[src/rtl/peak_detector.sv]
// Pulse peak detector: threshold trigger, strict-max tracking with timestamp, pile-up flag,
// programmable dead time and saturating event/reject counters.
module peak_detector #(
  parameter int DATA_WIDTH = 16,
  parameter int TIME_WIDTH = 32,
  parameter int MAX_WIDTH  = 255,
  parameter int CNT_WIDTH  = 16
) (
  input  logic                         clk,
  input  logic                         reset,
  input  logic signed [DATA_WIDTH-1:0] input_data,
  input  logic signed [DATA_WIDTH-1:0] threshold,
  input  logic        [7:0]            dead_time,
  output logic                         peak_valid,
  output logic signed [DATA_WIDTH-1:0] peak_amplitude,
  output logic        [TIME_WIDTH-1:0] peak_time,
  output logic                         pile_up,
  output logic                         busy,
  output logic        [CNT_WIDTH-1:0]  event_count,
  output logic        [CNT_WIDTH-1:0]  reject_count
);

  localparam int WCW = $clog2(MAX_WIDTH + 1);

  typedef enum logic [1:0] {StIdle, StArmed, StHoldoff} state_e;

  state_e                         state_q, state_d;
  logic signed [DATA_WIDTH-1:0]   sample_q;
  logic        [TIME_WIDTH-1:0]   sample_ts_q;
  logic        [TIME_WIDTH-1:0]   ts_q;
  logic                           above_prev_q;
  logic signed [DATA_WIDTH-1:0]   max_q, max_d;
  logic        [TIME_WIDTH-1:0]   max_ts_q, max_ts_d;
  logic        [WCW-1:0]          width_q, width_d;
  logic        [7:0]              dt_q, dt_d;
  logic                           emit_q, emit_d;
  logic                           emit_pile_q, emit_pile_d;
  logic                           reject_inc;
  logic                           above;

  logic                           peak_valid_q;
  logic signed [DATA_WIDTH-1:0]   peak_amp_q;
  logic        [TIME_WIDTH-1:0]   peak_time_q;
  logic                           pile_up_q;
  logic        [CNT_WIDTH-1:0]    event_q;
  logic        [CNT_WIDTH-1:0]    reject_q;

  assign above = sample_q > threshold;

  always_comb begin
    state_d     = state_q;
    max_d       = max_q;
    max_ts_d    = max_ts_q;
    width_d     = width_q;
    dt_d        = dt_q;
    emit_d      = 1'b0;
    emit_pile_d = 1'b0;
    reject_inc  = 1'b0;
    unique case (state_q)
      StIdle: begin
        if (above) begin
          state_d  = StArmed;
          max_d    = sample_q;
          max_ts_d = sample_ts_q;
          width_d  = WCW'(1);
        end
      end
      StArmed: begin
        if (!above || (width_q == WCW'(MAX_WIDTH))) begin
          // Exit sample is never compared into the running maximum.
          emit_d      = 1'b1;
          emit_pile_d = above;
          dt_d        = dead_time;
          state_d     = (dead_time == 8'd0) ? StIdle : StHoldoff;
        end else begin
          width_d = width_q + 1'b1;
          if (sample_q > max_q) begin
            max_d    = sample_q;
            max_ts_d = sample_ts_q;
          end
        end
      end
      StHoldoff: begin
        reject_inc = above && !above_prev_q;
        if (dt_q <= 8'd1) begin
          state_d = StIdle;
        end else begin
          dt_d = dt_q - 8'd1;
        end
      end
      default: state_d = StIdle;
    endcase
  end

  always_ff @(posedge clk or posedge reset) begin
    if (reset) begin
      state_q      <= StIdle;
      sample_q     <= '0;
      sample_ts_q  <= '0;
      ts_q         <= '0;
      above_prev_q <= 1'b0;
      max_q        <= '0;
      max_ts_q     <= '0;
      width_q      <= '0;
      dt_q         <= '0;
      emit_q       <= 1'b0;
      emit_pile_q  <= 1'b0;
    end else begin
      state_q      <= state_d;
      sample_q     <= input_data;
      sample_ts_q  <= ts_q;
      ts_q         <= ts_q + 1'b1;
      above_prev_q <= above;
      max_q        <= max_d;
      max_ts_q     <= max_ts_d;
      width_q      <= width_d;
      dt_q         <= dt_d;
      emit_q       <= emit_d;
      emit_pile_q  <= emit_pile_d;
    end
  end

  // Report stage: outputs hold between emits, only peak_valid strobes.
  always_ff @(posedge clk or posedge reset) begin
    if (reset) begin
      peak_valid_q <= 1'b0;
      peak_amp_q   <= '0;
      peak_time_q  <= '0;
      pile_up_q    <= 1'b0;
      event_q      <= '0;
      reject_q     <= '0;
    end else begin
      peak_valid_q <= emit_q;
      if (emit_q) begin
        peak_amp_q  <= max_q;
        peak_time_q <= max_ts_q;
        pile_up_q   <= emit_pile_q;
        if (event_q != '1) begin
          event_q <= event_q + 1'b1;
        end
      end
      if (reject_inc && (reject_q != '1)) begin
        reject_q <= reject_q + 1'b1;
      end
    end
  end

  assign peak_valid     = peak_valid_q;
  assign peak_amplitude = peak_amp_q;
  assign peak_time      = peak_time_q;
  assign pile_up        = pile_up_q;
  assign busy           = (state_q != StIdle);
  assign event_count    = event_q;
  assign reject_count   = reject_q;

endmodule

[config.mk]
export PLATFORM = asap7
export DESIGN_NAME = peak_detector
export DESIGN_NICKNAME = d
export VERILOG_FILES = /design/src/rtl/peak_detector.sv
export SDC_FILE = /design/constraint.sdc
export NUM_CORES = 1
export LEC_CHECK = 0
export BUFFER_PORTS_ARGS = -buffer_cell BUFx2_ASAP7_75t_R
export CORE_UTILIZATION = 50
export CORNER = BC
export CTS_CLUSTER_DIAMETER = 25
export DETAILED_ROUTE_END_ITERATION = 7
export PLACE_DENSITY = 0.7
export SETUP_SLACK_MARGIN = 30.0
export SLEW_MARGIN = 40
export SYNTH_ARGS = -nofsm -noshare
export SYNTH_HDL_FRONTEND = slang
export SYNTH_SLANG_ARGS = --single-unit
[constraint.sdc]
# times in ps, capacitances in fF
create_clock -name clk -period 665 [get_ports clk]
set_input_delay 66.5 -clock clk [delete_from_list [all_inputs] [get_ports clk]]
set_output_delay 66.5 -clock clk [all_outputs]
set_load 2 [all_outputs]
==> results.ini, run 1 <==
[outcome]
status=finished, final reports clean

[timing]
max_freq_mhz=2470
slew_headroom=0.405
setup_tns_ps=0
finalCritPeriodShare=0.610
final_hold_viol_count=0
tightest_slew_ps=190
rsz0062_at_grt=no
finalCriticalPeriod_ps=405
final_max_slew_viol_count=0
hold_slack_ps=4.24
finalSetupViolations=0
fin_skew_ps=5.94

[grt]
grt_overflow=0
grt.total_usage=0.0810
grt_pass1_wl_mm=4.17
grt_max_degree=101
gr-usage-m2=0.197
grt_busiest_layer=M2
grtUsagem3=0.159
grt_use_m4=0.0201
grt_pass1_vias=8707

[routing]
post_drt_via_cell_ratio=6.45
vias=9364
firstDrtPassIters=3
wl_per_cell_um=1.75
antenna_left=0
drt-initial-drc-count=279
drc=0
drt-total-wl_mm=2.54

[hold_path]
worstHoldPathType=in2reg

[placement]
dpl_cell_area_um2=174
gp_congestion=0.550
dpl.hpwl_mm=1.83
place_inst=1392
port_buffers=124

[clock_network]
numCtsBuffers=26
cts.clk_slew.worst_paths_ps=12
cts_buffer_depth=3
post-cts-setup-buffers=0
cts.sinks=231
cts.htree.levels=1
cts-root-buf=BUFx4
insertion_delay_ps=72
cts_tree=done

[floorplanning]
fp-row-count=64
die-area_um2=380
die_w_um=19.5
die_h_um=19.5
ios=125
core_area_um2=301
start_util=0.508

[finish]
diodes=0
area_delta_synth_final_pct=18.9
fin_area_um2=182
final_util=0.604
drive_gt1_frac=0.321
fin_nets=1353
final_cells=1452

[yosys]
seq_area_frac_synth=0.572
synth.area.top_cells=DFFASRHQNx1, OA21x2, XNOR2x2
synth_top_area_cell=DFFASRHQNx1
syn_area_um2=153
synth_cell_type_count=36
avgSynthCellArea_um2=0.163
synth_top_area_frac=0.572
syn_inst=941
ys_warn_count=1
synth-seq-cells=231

[power]
p_clk_frac=0.227
p_sw_frac=0.338
irDropWorstVdd_mv=2.35
power.density_nw_per_um2=9880
pwr-share-comb=0.361
p_int_uw=1190
p_leak_uw=0.0852
seqPwrFrac=0.412
switchingPower_uw=609

[setup_path]
critical_path.startpoint_type=flip-flop
path_class=reg2reg
endpoint_kind=flip-flop
cp_max_fo=62
arrival_ps=460
required_ps=719

[flow_run]
cap_violations=0

[sequential cells by signal, indices dropped and copies added (netlist names)]
| signal | count |
|---|---|
| state_q | 2 |
| ts_q | 32 |
| max_q | 16 |
| sample_ts_q | 32 |
| peak_valid | 1 |
| pile_up | 1 |
| emit_pile_q | 1 |
| emit_q | 1 |
| peak_time | 32 |
| max_ts_q | 32 |
| width_q | 8 |
| event_count | 16 |
| peak_amplitude | 16 |
| reject_count | 16 |
| above_prev_q | 1 |
| sample_q | 16 |
| dt_q | 8 |
[layout by cell type, fill, tap and decap left out, drive strengths merged, types with 15 or more instances in the layout]
cell type  Yosys  final
AO21          19     19
OR4           21     21
OAI21         20     20
OR3           31     31
XNOR2         48     48
DFFASRHQN    231    231
NAND2         81     81
AND2          65     65
XOR2          15     15
BUF           36    189
INV          155    155
TIEHI          1    231
OA21          75     75
AOI21         44     44
[worst max-delay path, cell delays in order (launching register included)]
cell and delay (ps):
DFFASRHQNx1 63, NOR2x1 21, OR5x1 37, OR3x1 20
OA211x2 21, AO22x1 48, OA211x2 112, AND2x2 40
AOI21x1 9
[cell families after synthesis]
family	after synthesis	synth area share
AND/OR/NAND/NOR	256	0.153
flip-flops	231	0.572
AO/OA/AOI/OAI	197	0.145
buffers and inverters	191	0.0615
XOR/XNOR	63	0.0661
adder cells (fa/ha/maj)	2	0.00171
other	1	0.000286
[through the flow]
step	setup WS, ps	power [uW]
final	260	1800
after global routing	247	1860
after CTS	260	1810
after detailed placement	254	1400
after global placement	258	1390
after floorplan	160	1270
[Yosys cell counts]
library cell / count
DFFASRHQNx1: 231
INVx1: 154
NAND2x1: 81
OA21x2: 75
AND2x2: 65
XNOR2x2: 47
AOI21x1: 44
BUFx2: 36
OR3x1: 31
OAI21x1: 20
OR4x1: 20
AO21x1: 19
XOR2x2: 15
NOR2x1: 14
OR5x1: 13
OR2x2: 12
AND3x1: 9
OAI22x1: 8
OA211x2: 7
AND4x1: 6
OA22x2: 5
AO221x1: 4
AO22x1: 4
AO32x1: 4
AOI22x1: 3
NOR3x1: 3
MAJx2: 2
AO222x2: 1
AOI221x1: 1
INVx2: 1
OA222x2: 1
OA31x2: 1
OR4x2: 1
OR5x2: 1
TIEHIx1: 1
XNOR2x1: 1
[worst paths after layout]
path / startpoint / end / slack [ps] / cells after the start
min: input_data[15] / sample_q[15] / 4 / 2
max in group asynchronous: reset / sample_q[8] / 527 / 4
max reg2reg: sample_q[6] / max_ts_q[17] / 260 / 8
max: sample_q[6] / max_ts_q[17] / 260 / 8
min reg2reg: ts_q[31] / sample_ts_q[31] / 32 / 1
min in group asynchronous: reset / peak_amplitude[10] / 6 / 2
[final cells by class]
class / count / area (um^2)
sequential: 231 / 87.6
clock buffer: 41 / 6.30
fill: 1608 / 119
timing repair buffer: 148 / 11.4
tap: 128 / 3.73
inverter: 155 / 6.84
multi-input combinational: 518 / 56.1
tie: 231 / 10.1
[power by group through the flow]
stage | Clock, uW | Combinational, uW | Sequential (uW)
final | 408 | 649 | 742
after global routing | 431 | 683 | 751
after CTS | 415 | 652 | 743
after detailed placement | 0 | 648 | 753
after global placement | 0 | 641 | 751
after floorplan | 0 | 531 | 743
[routing by layer]
layer | share of wire | wire, um | vias to the layer above
M6 | 0 | 0 | 0
M2 | 0.39 | 999 | 5265
M4 | 0.082 | 208 | 103
M5 | 0.043 | 109 | 0
M1 | - | - | 3539
M7 | 0 | 0 | -
M3 | 0.48 | 1230 | 457
[repair_timing]
action / in CTS / in global routing
gates resized for setup: 0 / 0
hold endpoints to repair: 16 / 1
hold buffers: 16 / 1
(Power assumes the default switching activity.)
==> run 2, diff against run 1 <==
--- a/config.mk
+++ b/config.mk
@@ -10,7 +10,7 @@
 export CORNER = BC
 export CTS_CLUSTER_DIAMETER = 25
 export DETAILED_ROUTE_END_ITERATION = 7
-export PLACE_DENSITY = 0.7
+export PLACE_DENSITY = 0.73
 export SETUP_SLACK_MARGIN = 30.0
 export SLEW_MARGIN = 40
 export SYNTH_ARGS = -nofsm -noshare
==> constraint.sdc (replaced) <==
# times in ps, capacitances in fF
create_clock -name clk -period 360 [get_ports clk]
set_input_delay 36 -clock clk [delete_from_list [all_inputs] [get_ports clk]]
set_output_delay 36 -clock clk [all_outputs]
set_load 2 [all_outputs]
==> run 2 against run 1 <==
Against the previous run: first-iteration DRC count down 11%; wire length up 5.1%; combinational power up 90%; register-to-register slack worse by 220 ps; sequential cell count unchanged; clock skew about the same; design area up 3.9%; via count up 5.1%; worst setup slack worse by 220 ps; largest power group unchanged.
==> results.ini, run 2 (synthesis gave the netlist of run 1 again) <==
[outcome]
status=finished, final reports clean

[setup_path]
r2r_cells=8
cp_max_fo=6
reg2reg_from=ts_q[2]
setup.worst_path.end=ts_q[31]
cp-startpoint=ts_q[2]
endpoint_kind=flip-flop
required_ps=416
r2r-end=ts_q[31]
rrSetupSlack_ps=39
critical_path.startpoint_type=flip-flop
arrival_ps=378
path_class=reg2reg

[routing]
routedLengthm2_mm=1.01
drt-initial-drc-count=249
firstDrtPassIters=4
post_drt_via_cell_ratio=6.38
drc=0
drt-total-wl_mm=2.67
dr_wl_m4_um=232
wl_per_cell_um=1.73
top_layer=M5
antenna_left=0
wl_m3_mm=1.33
vias=9843

[timing]
finalCritPeriodShare=0.893
finalSetupViolations=0
final_max_slew_viol_count=0
finalCriticalPeriod_ps=321
rsz0062_at_grt=no
slew_headroom=0.398
final_hold_viol_count=0
max_freq_mhz=3110
fin_skew_ps=5.99
setup_tns_ps=0
tightest_slew_ps=193

[placement]
gp_congestion=0.572
port_buffers=124
dpl.hpwl_mm=1.90

[floorplanning]
die_w_um=19.5
core_area_um2=301
die_h_um=19.5
start_util=0.508
ios=125
fp-row-count=64
die-area_um2=380

[finish]
area_delta_synth_final_pct=23.6
final_cell_mix=DFFASRHQNx1, TIEHIx1, BUFx2, INVx1, NAND2x1
fillers=1496
diodes=0
fin_nets=1436
drive_gt1_frac=0.365

[power]
irDropWorstVdd_mv=4.45
power.density_nw_per_um2=18200
power_uw=3440
p_leak_uw=0.0908

[hold_path]
min_from=dead_time[0]
worstHoldPathType=in2reg

[clock_network]
cts.sinks=231
cts_tree=done
cts_buffer_depth=3
insertion_delay_ps=75
cts.htree.levels=1
numCtsBuffers=27
cts-root-buf=BUFx4
cts.clk_slew.worst_paths_ps=13

[grt]
grt.total_usage=0.0854
grt_max_degree=75
grt_pass1_vias=9171
grt_pass1_wl_mm=4.41
grt_overflow=0

[flow_run]
cap_violations=0

==> run 2: what timing repair did <==
item	4_1_cts	5_1_grt
setup endpoints to repair	3	37
resized for setup	1	0
pin swaps	1	4
setup buffers	2	11
cloned	0	0
hold buffers	76	5
hold endpoints to repair	77	10
==> run 2: worst min-delay path by stage <==
stage                                  to  depth (start not counted)
final                             dt_q[0]                          4
after global routing              dt_q[0]                          4
after CTS                         dt_q[2]                          5
after detailed placement  sample_ts_q[31]                          1
after global placement    sample_ts_q[31]                          1
after floorplan               sample_q[0]                          0
==> run 2: layout make-up <==
type / count / area [um^2] / share of cell area
Clock buffer: 48 / 7.26 / 0.0384
Clock inverter: 1 / 0.117 / 0.000616
Inverter: 155 / 6.85 / 0.0362
Multi-Input combinational cell: 518 / 56.2 / 0.297
Sequential cell: 231 / 87.6 / 0.463
Tap cell: 128 / 3.73 / 0.0197
Tie cell: 231 / 10.1 / 0.0534
Timing Repair Buffer: 230 / 17.4 / 0.0921
==> run 2: power by group <==
part / switching, uW / internal [uW] / leakage [uW] / total, uW
clock: 337 / 504 / 0.00620 / 841
combinational: 617 / 613 / 0.0584 / 1230
sequential: 204 / 1170 / 0.0262 / 1370
total: 1160 / 2280 / 0.0908 / 3440
==> run 2: per-layer routing <==
metal | GRT usage | vias to the layer above
M6 | 0 | 0
M1 | - | 3712
M3 | 0.173 | 533
M2 | 0.205 | 5494
M5 | 0.0219 | 0
M7 | 0 | -
M4 | 0.0203 | 104
==> run 2: metrics by stage <==
stage                     setup WS (ps)  instances  cell area [um^2]  utilization  hold slack [ps]
final                              38.5       1542               189        0.628             5.06
after global routing               30.5       1542               189        0.628             1.54
after CTS                          30.1       1526               188        0.623          0.00460
after detailed placement           30.1       1399               175        0.580             36.2
after global placement             32.0       1399               175        0.580             36.2
after floorplan                    42.5       1171               163            -             26.0
==> run 2: critical path, stage by stage, from the launching register on <==
cell	delay [ps]
DFFASRHQNx1	46
OR5x2	47
OR4x2	39
OR4x1	34
OR5x1	40
OR5x1	38
OR2x2	22
OR3x1	26
XNOR2x1	10
==> run 3, diff against run 2 <==
--- a/config.mk
+++ b/config.mk
@@ -6,11 +6,15 @@
 export NUM_CORES = 1
 export LEC_CHECK = 0
 export BUFFER_PORTS_ARGS = -buffer_cell BUFx2_ASAP7_75t_R
-export CORE_UTILIZATION = 50
+export CELL_PAD_IN_SITES_DETAIL_PLACEMENT = 0
+export CELL_PAD_IN_SITES_GLOBAL_PLACEMENT = 1
+export CORE_UTILIZATION = 44
 export CORNER = BC
 export CTS_CLUSTER_DIAMETER = 25
 export DETAILED_ROUTE_END_ITERATION = 7
-export PLACE_DENSITY = 0.73
+export HOLD_SLACK_MARGIN = 2.0
+export MAX_ROUTING_LAYER = M5
+export PLACE_DENSITY = 0.77
 export SETUP_SLACK_MARGIN = 30.0
 export SLEW_MARGIN = 40
 export SYNTH_ARGS = -nofsm -noshare
==> run 3 against run 2 <==
Against the previous run: core utilization decreased by 7.5 points; global-route usage grew 1.6 points; total power fell by 1.8%; critical path type unchanged; largest cell class unchanged; clock skew shrank 0.49 ps.
==> results.ini, run 3 (synthesis gave the netlist of run 1 again) <==
[finish]
fin_nets=1435
regArea_um2=87.6
fin_area_um2=189
multi_input_area_um2=56.1
area_delta_synth_final_pct=23.1
diodes=0
fillers=1789
drive_gt1_frac=0.362
final_util=0.553
final_cell_mix=DFFASRHQNx1, TIEHIx1, BUFx2, INVx1, NAND2x1

[routing]
antenna_left=0
vias=9722
wl_per_cell_um=1.77
post_drt_via_cell_ratio=6.29
wl_m3_mm=1.31
drt-initial-drc-count=207
dr_wl_m4_um=231
drc=0
drt-total-wl_mm=2.73
routedLengthm2_mm=1.08
firstDrtPassIters=4

[power]
irDropWorstVdd_mv=4.48
p_leak_uw=0.0896
power.density_nw_per_um2=17900
power_uw=3380

[timing]
tightest_slew_ps=138
rsz0062_at_grt=no
finalCritPeriodShare=0.902
max_freq_mhz=3080
setup_tns_ps=0
slew_headroom=0.569
final_max_slew_viol_count=0
fin_skew_ps=5.50
final_hold_viol_count=0
finalSetupViolations=0
finalCriticalPeriod_ps=325

[setup_path]
max_stage_delay_ps=57
arrival_ps=381
r2r-end=max_ts_q[8]
worstPathCellList=AND2x2, OR5x1, OR3x1, OA211x2, AO22x1, OA211x2, BUFx6f, AND2x2, AOI21x1
cp_top_family=simple AND/OR/NAND/NOR gates
cp_num_buf_inv=1
endpoint_kind=flip-flop
cp_max_fo=39
path_class=reg2reg
r2r_cells=9
reg2reg_from=sample_q[5]
crit_path_top_delay_cell=DFFASRHQNx1
required_ps=416
rrSetupSlack_ps=35
critical_path.startpoint_type=flip-flop

[floorplanning]
start_util=0.449
ios=125
die_h_um=20.7
core_area_um2=341
die_w_um=20.7
fp-row-count=68
die-area_um2=427

[hold_path]
hold_end=sample_q[0]
hold_depth=5
worstHoldPathType=in2reg
min_from=input_data[0]

[clock_network]
cts.sinks=231
numCtsBuffers=28
cts_tree=done
insertion_delay_ps=74
cts.htree.levels=1
cts-root-buf=BUFx4
cts.clk_slew.worst_paths_ps=12
cts_resized=0
cts_buffer_depth=3

[outcome]
status=finished, final reports clean

[placement]
port_buffers=124
dpl_cell_area_um2=175
gp_congestion=0.580
dpl.hpwl_mm=1.92

[grt]
grt_pass1_vias=9138
grt_pass1_wl_mm=4.45
grt.total_usage=0.101
grt_busiest_layer=M2
grtUsagem3=0.152
grt_max_degree=72
grt_overflow=0
grt_use_m4=0.0221
gr-usage-m2=0.187

[flow_run]
cap_violations=0

-- run 3: cell types whose count changed in the layout (fill, tap and decap cells not counted) --
cell and change:
NAND2x2 -1, INVx4 +1, BUFx12 +1, BUFx8 -10
INVx5 +1, NAND2x1 +1, BUFx6f +1, INVx6 -1
BUFx24 +1, BUFx3 -6, BUFx2 +7
-- run 3: final cells by class --
cell class                 count  area share
clock buffer                  44      0.0343
clock inverter                 2     0.00101
inverter                     155      0.0363
multi-input combinational    518       0.298
sequential                   231       0.465
tap                          136      0.0210
tie                          231      0.0536
timing repair buffer         228      0.0916
-- run 3: report_power, final --
group          switching (uW)  internal [uW]
clock                     340            452
sequential                201           1170
combinational             615            605
-- run 3: tightest hold or removal path, stage by stage --
cell and delay (ps):
BUFx2 11, BUFx2 12, BUFx2 12, BUFx2 12
BUFx2 12
-- run 3: how the worst max path moves through the flow --
stage | start | to | slack, ps | cells past startpoint
after floorplan | ts_q[0] | ts_q[31] | 42 | 8
after global placement | ts_q[0] | ts_q[31] | 32 | 8
after detailed placement | ts_q[0] | ts_q[31] | 29 | 8
after CTS | ts_q[3] | ts_q[31] | 35 | 8
after global routing | sample_q[9] | max_ts_q[9] | 31 | 10
final | sample_q[5] | max_ts_q[8] | 35 | 9
-- run 3: layer usage --
layer  up-vias  part of all wire
M1        3707                 -
M2        5419              0.40
M3         474              0.48
M4         122             0.085
M5           0             0.039
M6           0                 0
M7           -                 0
-- run 3: repair_timing --
item                       in CTS  in global routing
setup buffers                   3                  6
cloned                          0                  0
setup endpoints to repair       2                 13
hold endpoints to repair       89                  2
hold buffers                   82                  2
pin swaps                       2                  1
-- run 3: through the flow --
step / instances / setup WS [ps] / hold slack, ps
after floorplan: 1171 / 42.5 / 26.0
after global placement: 1406 / 32.1 / 37.1
after detailed placement: 1406 / 28.7 / 36.5
after CTS: 1537 / 34.9 / 2.54
after global routing: 1545 / 30.5 / 2.98
final: 1545 / 35.1 / 8.21
